<file path="src/rtl/fir_out_decim_fifo.sv">
// ---------------------------------------------------------------------------
// fir_out_decim_fifo
//
// Output stage sitting directly behind the 51-tap low-pass FIR. The wide
// signed filter result is clipped to the system sample width and decimated
// by a fixed factor (the FIR's low-pass response does the anti-aliasing).
// Kept samples pass through one saturation register and are then buffered
// in a small first-word-fall-through FIFO. The consumer (DAC / UART framing)
// drains the FIFO with a valid/ready handshake. Clipping and FIFO overflow
// are reported through sticky status bits and a saturating drop counter.
//
// Parameters
//   IN_WIDTH    width of the signed filter output sample
//   OUT_WIDTH   width of the saturated output sample
//   DECIM       decimation factor (>=1), keep 1 of every DECIM valid inputs
//   FIFO_DEPTH  FIFO entries, power of two, >=2
//
// Ports
//   clk         single clock, everything on the rising edge
//   rst         asynchronous, active-high reset
//   in_valid    y_in carries a new filter sample this cycle
//   y_in        signed filter output sample
//   out_data    FIFO head sample, 0 while the FIFO is empty
//   out_valid   FIFO holds at least one sample
//   out_ready   consumer takes out_data when out_valid is also high
//   level       current FIFO occupancy
//   clr_status  synchronous clear of sat_flag, overflow and drop_count
//   sat_flag    sticky: a kept sample was clipped
//   overflow    sticky: a kept sample was lost because the FIFO was full
//   drop_count  number of lost samples, holds at 255
// ---------------------------------------------------------------------------
module fir_out_decim_fifo #(
  parameter int IN_WIDTH   = 39,
  parameter int OUT_WIDTH  = 16,
  parameter int DECIM      = 4,
  parameter int FIFO_DEPTH = 8
) (
  input  logic                                clk,
  input  logic                                rst,
  input  logic                                in_valid,
  input  logic signed [IN_WIDTH-1:0]          y_in,
  output logic signed [OUT_WIDTH-1:0]         out_data,
  output logic                                out_valid,
  input  logic                                out_ready,
  output logic [$clog2(FIFO_DEPTH):0]         level,
  input  logic                                clr_status,
  output logic                                sat_flag,
  output logic                                overflow,
  output logic [7:0]                          drop_count
);

  // A decimation factor of 1 still needs a (constant zero) phase register
  // of at least one bit.
  localparam int PW = (DECIM > 1) ? $clog2(DECIM) : 1;
  localparam int AW = $clog2(FIFO_DEPTH);
  localparam int LW = AW + 1;

  // Saturation thresholds expressed at the input width, plus the clipped
  // output codes at the output width.
  localparam logic signed [IN_WIDTH-1:0] IN_MAX =
    {{(IN_WIDTH-OUT_WIDTH+1){1'b0}}, {(OUT_WIDTH-1){1'b1}}};
  localparam logic signed [IN_WIDTH-1:0] IN_MIN =
    {{(IN_WIDTH-OUT_WIDTH+1){1'b1}}, {(OUT_WIDTH-1){1'b0}}};
  localparam logic signed [OUT_WIDTH-1:0] OUT_MAX = {1'b0, {(OUT_WIDTH-1){1'b1}}};
  localparam logic signed [OUT_WIDTH-1:0] OUT_MIN = {1'b1, {(OUT_WIDTH-1){1'b0}}};

  logic [PW-1:0]                phase;
  logic                         keep;
  logic signed [OUT_WIDTH-1:0]  sat_next;
  logic                         clip;
  logic                         sat_valid;
  logic signed [OUT_WIDTH-1:0]  sat_data;

  logic signed [OUT_WIDTH-1:0]  mem [FIFO_DEPTH];
  logic [AW-1:0]                wr_ptr;
  logic [AW-1:0]                rd_ptr;
  logic [LW-1:0]                count;
  logic                         full;
  logic                         empty;
  logic                         rd_en;
  logic                         wr_en;
  logic                         drop;

  // Decimation phase only moves on valid inputs, so gaps in the input
  // stream do not disturb which samples are kept. Phase 0 is the keeper,
  // which makes the first valid sample after reset the first one kept.
  always_ff @(posedge clk or posedge rst) begin
    if (rst) begin
      phase <= '0;
    end else if (in_valid) begin
      if (phase == PW'(DECIM - 1))
        phase <= '0;
      else
        phase <= phase + PW'(1);
    end
  end

  assign keep = in_valid && (phase == '0);

  // Clip the wide sample into the output range. In-range values keep
  // their low bits unchanged, which is exact for two's complement.
  always_comb begin
    sat_next = y_in[OUT_WIDTH-1:0];
    clip     = 1'b0;
    if (y_in > IN_MAX) begin
      sat_next = OUT_MAX;
      clip     = 1'b1;
    end else if (y_in < IN_MIN) begin
      sat_next = OUT_MIN;
      clip     = 1'b1;
    end
  end

  // One pipeline stage between the filter and the FIFO. Data is only
  // loaded for kept samples; the valid bit qualifies it.
  always_ff @(posedge clk or posedge rst) begin
    if (rst) begin
      sat_valid <= 1'b0;
      sat_data  <= '0;
    end else begin
      sat_valid <= keep;
      if (keep)
        sat_data <= sat_next;
    end
  end

  // FIFO control. A full FIFO still accepts a write when the head is being
  // read in the same cycle. An empty FIFO never forwards the incoming
  // sample combinationally: it lands in storage and appears next cycle.
  assign empty     = (count == '0);
  assign full      = (count == LW'(FIFO_DEPTH));
  assign out_valid = !empty;
  assign rd_en     = out_valid && out_ready;
  assign wr_en     = sat_valid && (!full || rd_en);
  assign drop      = sat_valid && full && !rd_en;

  // Sample storage has no reset; stale entries are unreachable once the
  // pointers and occupancy are cleared.
  always_ff @(posedge clk) begin
    if (wr_en)
      mem[wr_ptr] <= sat_data;
  end

  // Pointers wrap naturally because the depth is a power of two; the
  // separate occupancy counter disambiguates full from empty.
  always_ff @(posedge clk or posedge rst) begin
    if (rst) begin
      wr_ptr <= '0;
      rd_ptr <= '0;
      count  <= '0;
    end else begin
      if (wr_en)
        wr_ptr <= wr_ptr + AW'(1);
      if (rd_en)
        rd_ptr <= rd_ptr + AW'(1);
      case ({wr_en, rd_en})
        2'b10:   count <= count + LW'(1);
        2'b01:   count <= count - LW'(1);
        default: count <= count;
      endcase
    end
  end

  assign level    = count;
  assign out_data = empty ? '0 : mem[rd_ptr];

  // Sticky status. A clear and a new event in the same cycle resolve in
  // favour of the event, so nothing that happens during a clear is lost;
  // the drop counter then restarts at one.
  always_ff @(posedge clk or posedge rst) begin
    if (rst) begin
      sat_flag   <= 1'b0;
      overflow   <= 1'b0;
      drop_count <= '0;
    end else begin
      if (clr_status) begin
        sat_flag   <= 1'b0;
        overflow   <= 1'b0;
        drop_count <= '0;
      end
      if (keep && clip)
        sat_flag <= 1'b1;
      if (drop) begin
        overflow <= 1'b1;
        if (clr_status)
          drop_count <= 8'd1;
        else if (drop_count != 8'hFF)
          drop_count <= drop_count + 8'd1;
      end
    end
  end

endmodule

</file>
<file path="config.mk">
export PLATFORM = asap7
export DESIGN_NAME = fir_out_decim_fifo
export DESIGN_NICKNAME = d
export VERILOG_FILES = /design/src/rtl/fir_out_decim_fifo.sv
export SDC_FILE = /design/constraint.sdc
export NUM_CORES = 1
export LEC_CHECK = 0
export BUFFER_PORTS_ARGS = -buffer_cell BUFx2_ASAP7_75t_R
export CAP_MARGIN = 20
export CORE_MARGIN = 1
export CORE_UTILIZATION = 61
export CORNER = WC
export DETAILED_ROUTE_END_ITERATION = 16
export PLACE_DENSITY = 0.84
export REMOVE_ABC_BUFFERS = 1
export SLEW_MARGIN = 20
export SYNTH_ARGS = -nofsm -noshare
export SYNTH_HDL_FRONTEND = slang
export SYNTH_SLANG_ARGS = --single-unit
export TNS_END_PERCENT = 5
</file>
<file path="constraint.sdc">
# times in ps, capacitances in fF
create_clock -name clk -period 620 [get_ports clk]
set_input_delay 124 -clock clk [delete_from_list [all_inputs] [get_ports clk]]
set_output_delay 124 -clock clk [all_outputs]
set_load 0.5 [all_outputs]
</file>
==> results of run 1 <==
[cell usage in the layout, fill, tap and decap left out, types with 4 or more instances in the layout]
cell | synthesis | layout
OA21x2 | 4 | 4
DFFHQNx1 | 128 | 128
NAND2x1 | 84 | 81
OAI21x1 | 8 | 8
AOI21x1 | 130 | 130
OR2x2 | 4 | 4
BUFx3 | 11 | 6
NAND2x2 | 4 | 7
TIEHIx1 | 1 | 39
AND3x1 | 147 | 147
OR4x1 | 9 | 9
XNOR2x2 | 8 | 8
NOR2x1 | 9 | 9
BUFx2 | 67 | 88
BUFx10 | 0 | 16
INVx3 | 0 | 4
OA31x2 | 30 | 30
OA211x2 | 69 | 69
AND4x1 | 20 | 19
DFFASRHQNx1 | 39 | 39
AND2x2 | 7 | 7
OR3x1 | 55 | 55
INVx1 | 93 | 93
[final timing paths]
| kind | depth (start not counted) | endpoint | slack (ps) | start |
|---|---|---|---|---|
| max | 6 | out_data[7] | -12 | rd_ptr[0]$_DFFE_PP0P_ |
| min | 2 | overflow$_DFFE_PP0P_ | 28 | clr_status |
| max reg2reg | 5 | mem[7][13]$_DFFE_PP_ | 108 | level[1]$_DFFE_PP0P_ |
| min reg2reg | 1 | mem[5][13]$_DFFE_PP_ | 77 | mem[5][13]$_DFFE_PP_ |
| max in group asynchronous | 2 | sat_data[2]$_DFFE_PP0P_ | 524 | rst |
| min in group asynchronous | 2 | level[1]$_DFFE_PP0P_ | 38 | rst |
[synth_stat cells, drive strengths merged, types with 4 or more instances]
| cell | n |
|---|---|
| AND3 | 147 |
| AOI21 | 130 |
| DFFHQN | 128 |
| BUF | 94 |
| INV | 93 |
| NAND2 | 88 |
| OA211 | 69 |
| OR3 | 55 |
| DFFASRHQN | 39 |
| OA31 | 30 |
| AND4 | 21 |
| NOR2 | 9 |
| OR4 | 9 |
| XNOR2 | 9 |
| OAI21 | 8 |
| AND2 | 7 |
| OA21 | 4 |
| OR2 | 4 |
[cell families (layout without fill, tap and decap cells)]
logic type,count (synthesis),after routing
buf+inv,187,224
flops,167,167
compound gates,248,248
other cells,1,39
simple gates,350,350
xor+xnor,9,9
fa+ha+maj,1,1
[metal layers]
layer  up-vias  wire length (µm)  track usage
M4          56               266       0.0324
M6           0                 0            0
M7           -                 0            0
M1        3426                 -            -
M2        4926               898        0.254
M5           0                49       0.0256
M3         573              1230        0.216
[worst register-to-register path, stage delays in order, from the launching register on]
cell and delay [ps]:
DFFASRHQNx1 129, NAND3x2 67, OA211x2 110, BUFx5 96, AND3x1 79, AOI21x1 17
[power breakdown]
group          switching (mW)  total (mW)  internal [mW]
clock                  0.0955       0.230          0.135
sequential              0.103       0.516          0.413
combinational           0.232       0.476          0.244
[timing repair]
item / in CTS / in global routing
endpoints found under the setup margin: 17 / 16
setup buffers: 0 / 0
hold buffers: 0 / 0
gates resized for setup: 10 / 1
pin swaps: 0 / 0
[sequential cells by signal, indices dropped and copies added (netlist names)]
register and flops:
phase 2, level 4, wr_ptr 3, overflow 1, sat_data 16, mem 128
sat_valid 1, drop_count 8, sat_flag 1, rd_ptr 3
[final cells by class]
type / instances / area share
Tap cell: 106 / 0.0220
Clock inverter: 8 / 0.00498
Timing Repair Buffer: 99 / 0.0554
Clock buffer: 24 / 0.0349
Tie cell: 39 / 0.0121
Inverter: 93 / 0.0291
Multi-Input combinational cell: 608 / 0.471
Sequential cell: 167 / 0.371
==> results.py, run 1 <==
metrics = {
    "run_status": {
        "status": "complete, but fails checks",
        "violations": "setup timing",
    },
    "sta": {
        "setup_violations": 15,
        "worst_slack_ps": -11.7,
        "finalSetupTns_ps": -77.7,
        "worst_pin_slew_ps": 242,
        "slew_viol_final": 0,
        "fin_skew_ps": 8.47,
        "hold_slack_ps": 27.5,
        "post-route-period-util": 1.02,
        "rsz0062_at_grt": "true",
        "hold_viol": 0,
        "fin_crit_ps": 632,
        "clock.fmax_mhz": 1580,
        "slew_headroom": 0.245,
    },
    "cells_and_area": {
        "drive_gt1_frac": 0.257,
        "fillCellCount": 1004,
        "final_nets": 1070,
        "final_area_um2": 141,
        "final_cells": 1144,
        "num_antenna_cells": 0,
        "utilization": 0.674,
        "area_delta_synth_final_pct": 7.86,
        "multi_input_area_um2": 66.2,
        "regArea_um2": 52.1,
    },
    "placed_design": {
        "place_area_um2": 134,
        "routabilityCongestion": 0.556,
        "post-place-cells": 1110,
        "dp_slack_ps": 101,
        "dp.final_hpwl_mm": 1.63,
        "io_buffers": 74,
    },
    "floorplan": {
        "fp-row-count": 53,
        "die_h_um": 16.6,
        "coreArea_um2": 209,
        "dieWidth_um": 16.6,
        "ios": 75,
        "initial_core_util": 0.625,
        "die_area_um2": 276,
    },
    "setup_path": {
        "crit_arrival_ps": 508,
        "cp_max_fo": 68,
        "cp_top_family": "simple AND/OR/NAND/NOR gates",
        "crit_buf_inv": 2,
        "crit_slowest_cell": "DFFASRHQNx1",
        "start_kind": "register",
        "critPathCaptureType": "primary output",
        "cp_slowest_stage_delay_ps": 106,
        "path_cells": "BUFx12 > NAND2x1 > OA211x2 > OR3x1 > AND3x1 > BUFx2",
        "required_ps": 496,
        "crit_type": "register to primary output",
    },
    "drt": {
        "drt_first_pass_iters": 4,
        "drt_iter0_markers": 162,
        "viasPerCell": 7.85,
        "vias": 8981,
        "wirelength_mm": 2.44,
        "wl_per_cell_um": 2.13,
        "drc_errors": 0,
        "postRouteAntennaNets": 0,
    },
    "pwr": {
        "p_leak_nw": 1480,
        "ir_drop_uv": 4050,
        "finalPower_mw": 1.22,
        "cellPowerDensity_nw_per_um2": 8690,
    },
    "clock_tree": {
        "insertion_delay_ps": 126,
        "cts_tree": "done",
        "clock_path_buffers": 2,
        "numCtsBuffers": 17,
        "path_clk_slew_ps": 25,
        "cts_max_level": 4,
        "root_buffer": "BUFx4",
        "cts_sinks": 167,
    },
    "yosys": {
        "synth_top_cell_area_share": 0.286,
        "syn_area_per_cell_um2": 0.135,
        "synth_comb_area_leader": "compound AO/OA/AOI/OAI gates",
        "ys_async_sr_fraction": 0.234,
        "synth_cell_types": 38,
        "ys_ff_latch": 167,
        "synthCells": 963,
        "synth_xor_area_frac": 0.0112,
        "ys_top_cells_by_area": "DFFHQNx1 (29%), AOI21x1 (12%), DFFASRHQNx1 (11%)",
        "synth_area_um2": 130,
        "yosys_warnings": 1,
        "synth_compound_area_frac": 0.247,
        "yosys.area.top_type": "DFFHQNx1",
        "yosys.area_share.simple": 0.246,
        "synth_fa_ha_area_frac": 0.00157,
        "synth_flop_cell": "DFFHQNx1",
        "seq_area_frac_synth": 0.400,
    },
    "global_routing": {
        "grt_overflow": 0,
        "grt_max_degree": 69,
        "grt_usage": 0.108,
        "grt_pass1_wl_mm": 3.95,
        "grt_pass1_vias": 7932,
    },
    "job": {
        "timing.max_cap.violations": 0,
    },
    "worst_hold_path": {
        "holdCritPathClass": "input port to register",
    },
}
No activity file was read; power rests on OpenSTA's default activity.
==> run 2, diff against run 1 <==
--- a/config.mk
+++ b/config.mk
@@ -8,10 +8,11 @@
 export BUFFER_PORTS_ARGS = -buffer_cell BUFx2_ASAP7_75t_R
 export CAP_MARGIN = 20
 export CORE_MARGIN = 1
-export CORE_UTILIZATION = 61
+export CORE_UTILIZATION = 62
 export CORNER = WC
+export CTS_BUF_LIST = BUFx8_ASAP7_75t_R
 export DETAILED_ROUTE_END_ITERATION = 16
-export PLACE_DENSITY = 0.84
+export PLACE_DENSITY = 0.86
 export REMOVE_ABC_BUFFERS = 1
 export SLEW_MARGIN = 20
 export SYNTH_ARGS = -nofsm -noshare
==> run 2 against run 1 <==
The flow now finishes without violations. Non-clock buffer count decreased by 1. Clock power fell by 22%. Final area fell by 1.3%. Die area down 1.4%. Critical endpoint unchanged. Sequential power about the same. Global-route usage increased by 0.46 points. Combinational power decreased by 1%. Critical path depth down 1. Clock skew fell by 0.66 ps. Clock-buffer cell count down 5. Flip-flop and latch count stayed put. Highest routed layer unchanged.
==> results.py, run 2 (synthesis gave the netlist of run 1 again) <==
metrics = {
    "sta": {
        "fin_crit_ps": 613,
        "worst_pin_slew_ps": 247,
        "hold_viol": 0,
        "setup_violations": 0,
        "post-route-period-util": 0.988,
        "fin_skew_ps": 7.81,
        "rsz0062_at_grt": "false",
        "hold_slack_ps": 61.4,
        "worst_slack_ps": 7.14,
        "slew_headroom": 0.229,
        "finalSetupTns_ps": 0,
        "slew_viol_final": 0,
        "clock.fmax_mhz": 1630,
    },
    "floorplan": {
        "coreArea_um2": 207,
        "die_h_um": 16.5,
        "die_area_um2": 272,
        "fp-row-count": 53,
        "initial_core_util": 0.629,
        "ios": 75,
        "dieWidth_um": 16.5,
    },
    "setup_path": {
        "reg2reg_setup_slack_ps": 82,
        "crit_arrival_ps": 489,
        "cp_max_fo": 84,
        "r2r_end": "mem[4][8]$_DFFE_PP_",
        "required_ps": 496,
        "start_kind": "register",
        "ff2ff_path_depth": 5,
        "rr_startpoint": "level[1]$_DFFE_PP0P_",
        "crit_type": "register to primary output",
        "critPathCaptureType": "primary output",
    },
    "clock_tree": {
        "insertion_delay_ps": 93,
        "root_buffer": "BUFx8",
        "cts_tree": "done",
        "cts_sinks": 167,
        "cts_hold_buf": 0,
        "cts_max_level": 4,
        "clock_path_buffers": 2,
        "cts_setup_buffers": 0,
        "path_clk_slew_ps": 29,
        "numCtsBuffers": 17,
        "ctsResizeCount": 2,
    },
    "pwr": {
        "ir_drop_uv": 3560,
        "finalPower_mw": 1.17,
        "p_leak_nw": 1430,
        "cellPowerDensity_nw_per_um2": 8410,
    },
    "job": {
        "timing.max_cap.violations": 0,
    },
    "worst_hold_path": {
        "holdCritPathClass": "input port to register",
        "hold_end": "sat_flag$_DFFE_PP0P_",
        "hp-start": "clr_status",
        "min_path_cells": 2,
    },
    "global_routing": {
        "grtUsagem3": 0.238,
        "grt_pass1_vias": 8145,
        "grt_max_degree": 85,
        "use_m4": 0.0334,
        "grt_pass1_wl_mm": 3.97,
        "grt_util_m2": 0.257,
        "grt_overflow": 0,
        "busiest_layer": "M2",
        "grt_usage": 0.113,
    },
    "cells_and_area": {
        "num_antenna_cells": 0,
        "area_delta_synth_final_pct": 6.48,
        "final_area_um2": 139,
        "utilization": 0.670,
        "largest_registers": "mem: 128 flops, sat_data: 16 flops, drop_count: 8 flops",
        "regMostFlops": "mem",
        "largest_reg_flops": 128,
        "drive_gt1_frac": 0.252,
        "final_nets": 1069,
        "mostFrequentLayoutCells": "AND3x1 (147), AOI21x1 (130), DFFHQNx1 (128)",
        "final_common_cell": "AND3x1",
        "final_cells": 1143,
    },
    "placed_design": {
        "place_area_um2": 134,
        "io_buffers": 74,
        "routabilityCongestion": 0.555,
        "dp.final_hpwl_mm": 1.67,
        "post-place-cells": 1111,
        "dp_slack_ps": 95.6,
    },
    "drt": {
        "viasPerCell": 7.75,
        "postRouteAntennaNets": 0,
        "drt_iter0_markers": 253,
        "drc_errors": 0,
        "drt_first_pass_iters": 4,
        "wirelength_mm": 2.47,
        "wl_per_cell_um": 2.16,
        "vias": 8860,
    },
    "run_status": {
        "status": "finished, final reports clean",
    },
}
[run 2: cell count changes in the layout (fill, tap and decap cells not counted), sizes merged]
| cell | before | now |
|---|---|---|
| INV | 101 | 106 |
| BUF | 123 | 117 |
[run 2: cell type report]
cell class / instances / area (µm²)
well taps: 106 / 3.09
clock buffers: 19 / 3.32
repair buffers: 98 / 7.45
fillers: 1041 / 68.3
tie cells: 39 / 1.71
multi-input cells: 608 / 66.0
flip-flops and latches: 167 / 52.1
inverters: 93 / 4.08
clock inverters: 13 / 1.02
[run 2: how the worst max path moves through the flow]
stage / start / to / cells past startpoint
detailed placement: rd_ptr[0]$_DFFE_PP0P_ / out_data[14] / 6
floorplan: rd_ptr[0]$_DFFE_PP0P_ / out_data[0] / 3
global route: level[1]$_DFFE_PP0P_ / out_data[11] / 5
CTS: rd_ptr[0]$_DFFE_PP0P_ / out_data[14] / 6
finish: rd_ptr[0]$_DFFE_PP0P_ / out_data[7] / 5
global placement: rd_ptr[0]$_DFFE_PP0P_ / out_data[14] / 6
[run 2: power breakdown]
part	total (mW)	internal, mW	switching, mW
clock	0.180	0.0881	0.0918
combinational	0.471	0.240	0.230
sequential	0.516	0.413	0.103
[run 2: layer usage]
metal,share of wire,vias to the layer above,wire length [µm]
M1,-,3425,-
M2,0.37,4856,903
M3,0.51,534,1270
M4,0.11,45,262
M5,0.015,0,38
M6,0,0,0
M7,0,-,0
[run 2: worst max-delay path, stage by stage, from the launching register on]
cell and delay (ps):
DFFASRHQNx1 102, BUFx12 64, OA211x2 85, OR3x1 46, AND3x1 29, BUFx2 29
==> run 3, diff against run 2 <==
--- a/config.mk
+++ b/config.mk
@@ -12,7 +12,8 @@
 export CORNER = WC
 export CTS_BUF_LIST = BUFx8_ASAP7_75t_R
 export DETAILED_ROUTE_END_ITERATION = 16
-export PLACE_DENSITY = 0.86
+export GPL_ROUTABILITY_DRIVEN = 1
+export PLACE_DENSITY_LB_ADDON = 0.3
 export REMOVE_ABC_BUFFERS = 1
 export SLEW_MARGIN = 20
 export SYNTH_ARGS = -nofsm -noshare
==> run 3 against run 2 <==
Die area unchanged. Combinational power is 3% higher. Flip-flop and latch count stayed put. Clock skew decreased by 0.26 ps. Final area rose by 1.4%. Via count grew 0.20%. Register-to-register slack better by 4 ps. Largest power group unchanged.
==> results.py, run 3 (synthesis gave the netlist of run 1 again) <==
metrics = {
    "drt": {
        "wl_m4_um": 259,
        "wirelength_mm": 2.44,
        "postRouteAntennaNets": 0,
        "wl_m2_um": 888,
        "drt_first_pass_iters": 4,
        "dr_wl_m3_mm": 1.25,
        "drc_errors": 0,
        "wl_per_cell_um": 2.12,
        "vias": 8878,
        "drt_iter0_markers": 197,
        "viasPerCell": 7.70,
    },
    "sta": {
        "post-route-period-util": 0.972,
        "fin_skew_ps": 7.56,
        "setup_violations": 0,
        "rsz0062_at_grt": "false",
        "slew_viol_final": 0,
        "hold_viol": 0,
        "slew_headroom": 0.235,
        "fin_crit_ps": 603,
        "clock.fmax_mhz": 1660,
        "worst_pin_slew_ps": 245,
        "finalSetupTns_ps": 0,
    },
    "floorplan": {
        "fp-row-count": 53,
        "die_area_um2": 272,
        "dieWidth_um": 16.5,
        "die_h_um": 16.5,
        "initial_core_util": 0.629,
        "ios": 75,
        "coreArea_um2": 207,
    },
    "pwr": {
        "combPwrFrac": 0.411,
        "p_clk_frac": 0.154,
        "ir_drop_uv": 3160,
        "p_seq_frac": 0.435,
        "finalPower_mw": 1.18,
        "p_int_mw": 0.751,
        "swShare": 0.363,
        "cellPowerDensity_nw_per_um2": 8400,
        "p_sw_mw": 0.430,
        "p_leak_nw": 1480,
    },
    "cells_and_area": {
        "utilization": 0.679,
        "area_delta_synth_final_pct": 7.93,
        "largest_reg_flops": 128,
        "final_common_cell": "AND3x1",
        "final_area_um2": 141,
        "drive_gt1_frac": 0.262,
        "mostFrequentLayoutCells": "AND3x1 (147), AOI21x1 (130), DFFHQNx1 (128)",
        "regMostFlops": "mem",
        "largest_registers": "mem: 128 flops, sat_data: 16 flops, drop_count: 8 flops",
        "final_nets": 1079,
        "num_antenna_cells": 0,
    },
    "setup_path": {
        "crit_slowest_cell": "DFFASRHQNx1",
        "cp_top_family": "buffers and inverters",
        "cp_max_fo": 42,
        "crit_start": "rd_ptr[0]$_DFFE_PP0P_",
        "critPathCaptureType": "primary output",
        "crit_arrival_ps": 479,
        "required_ps": 496,
        "ff2ff_path_depth": 6,
        "r2r_end": "mem[6][10]$_DFFE_PP_",
        "start_kind": "register",
        "reg2reg_setup_slack_ps": 86,
        "path_cells": "BUFx3 > BUFx16f > NAND2x1 > OA211x2 > OR3x1 > AND3x1 > BUFx2",
        "crit_type": "register to primary output",
        "crit_buf_inv": 3,
        "cp_slowest_stage_delay_ps": 115,
        "rr_startpoint": "level[1]$_DFFE_PP0P_",
    },
    "clock_tree": {
        "numCtsBuffers": 17,
        "insertion_delay_ps": 93,
        "clock_path_buffers": 2,
        "cts_max_level": 4,
        "cts_tree": "done",
        "root_buffer": "BUFx8",
        "path_clk_slew_ps": 30,
        "cts_sinks": 167,
        "cts_hold_buf": 0,
    },
    "global_routing": {
        "grt_max_degree": 85,
        "grt_pass1_vias": 8097,
        "grt_pass1_wl_mm": 3.92,
        "grt_usage": 0.112,
        "grt_overflow": 0,
    },
    "job": {
        "timing.max_cap.violations": 0,
    },
    "placed_design": {
        "routabilityCongestion": 0.558,
        "dp.final_hpwl_mm": 1.67,
        "io_buffers": 74,
        "place_area_um2": 135,
    },
    "run_status": {
        "status": "finished, final reports clean",
    },
    "worst_hold_path": {
        "holdCritPathClass": "input port to asynchronous set/reset pin",
    },
}
==> run 3: cell count changes in the layout (fill, tap and decap cells not counted), sizes merged <==
cell  previous run  this run
BUF            117       126
INV            106       107
==> run 3: final cells by class <==
| cell class | count | area, µm² |
|---|---|---|
| Clock buffer | 18 | 3.15 |
| Clock inverter | 14 | 1.22 |
| Fill cell | 1065 | 66.4 |
| Inverter | 93 | 4.08 |
| Multi-Input combinational cell | 608 | 66.1 |
| Sequential cell | 167 | 52.1 |
| Tap cell | 106 | 3.09 |
| Tie cell | 39 | 1.71 |
| Timing Repair Buffer | 108 | 9.24 |
==> run 3: worst max path at each step <==
stage | to | cells after the start
after floorplan | out_data[0] | 3
after CTS | out_data[8] | 6
final | out_data[1] | 7
after global routing | out_data[13] | 7
after global placement | mem[0][8]$_DFFE_PP_ | 6
after detailed placement | mem[0][6]$_DFFE_PP_ | 6
==> run 3: power groups by stage <==
stage                     sequential (mW)  combinational (mW)  clock, mW
after floorplan                     0.537               0.341          0
after global placement              0.521               0.465          0
after CTS                           0.514               0.472      0.181
after global routing                0.521               0.511      0.189
after detailed placement            0.522               0.471          0
final                               0.514               0.486      0.182
==> run 3: metrics by stage <==
step | setup WS, ps | hold WS, ps | std cells
CTS | 1.94 | 39.1 | 1149
detailed placement | 99.2 | 78.2 | 1117
finish | 17.2 | 40.2 | 1153
global route | 5.00 | 37.0 | 1153
floorplan | -441 | 75.8 | 907
global placement | 104 | 77.4 | 1114
==> run 3: per-layer routing <==
metal  vias up  global-route usage  part of all wire
M7           -                   0                 0
M6           0                   0                 0
M5           0              0.0267             0.020
M4          49              0.0312              0.11
M3         498               0.232              0.51
M2        4886               0.256              0.36
M1        3445                   -                 -
==> run 3: repair_timing <==
action,in CTS,in global routing
gates resized for setup,0,12
endpoints found under the setup margin,0,16
setup buffers,0,3
==> run 3: worst reg2reg max path, delay by kind of cell, from the launching register on <==
| family | cells | stage delay (ps) |
|---|---|---|
| compound gates | 2 | 131 |
| simple gates | 2 | 147 |
| buf+inv | 2 | 124 |
| flops | 1 | 108 |
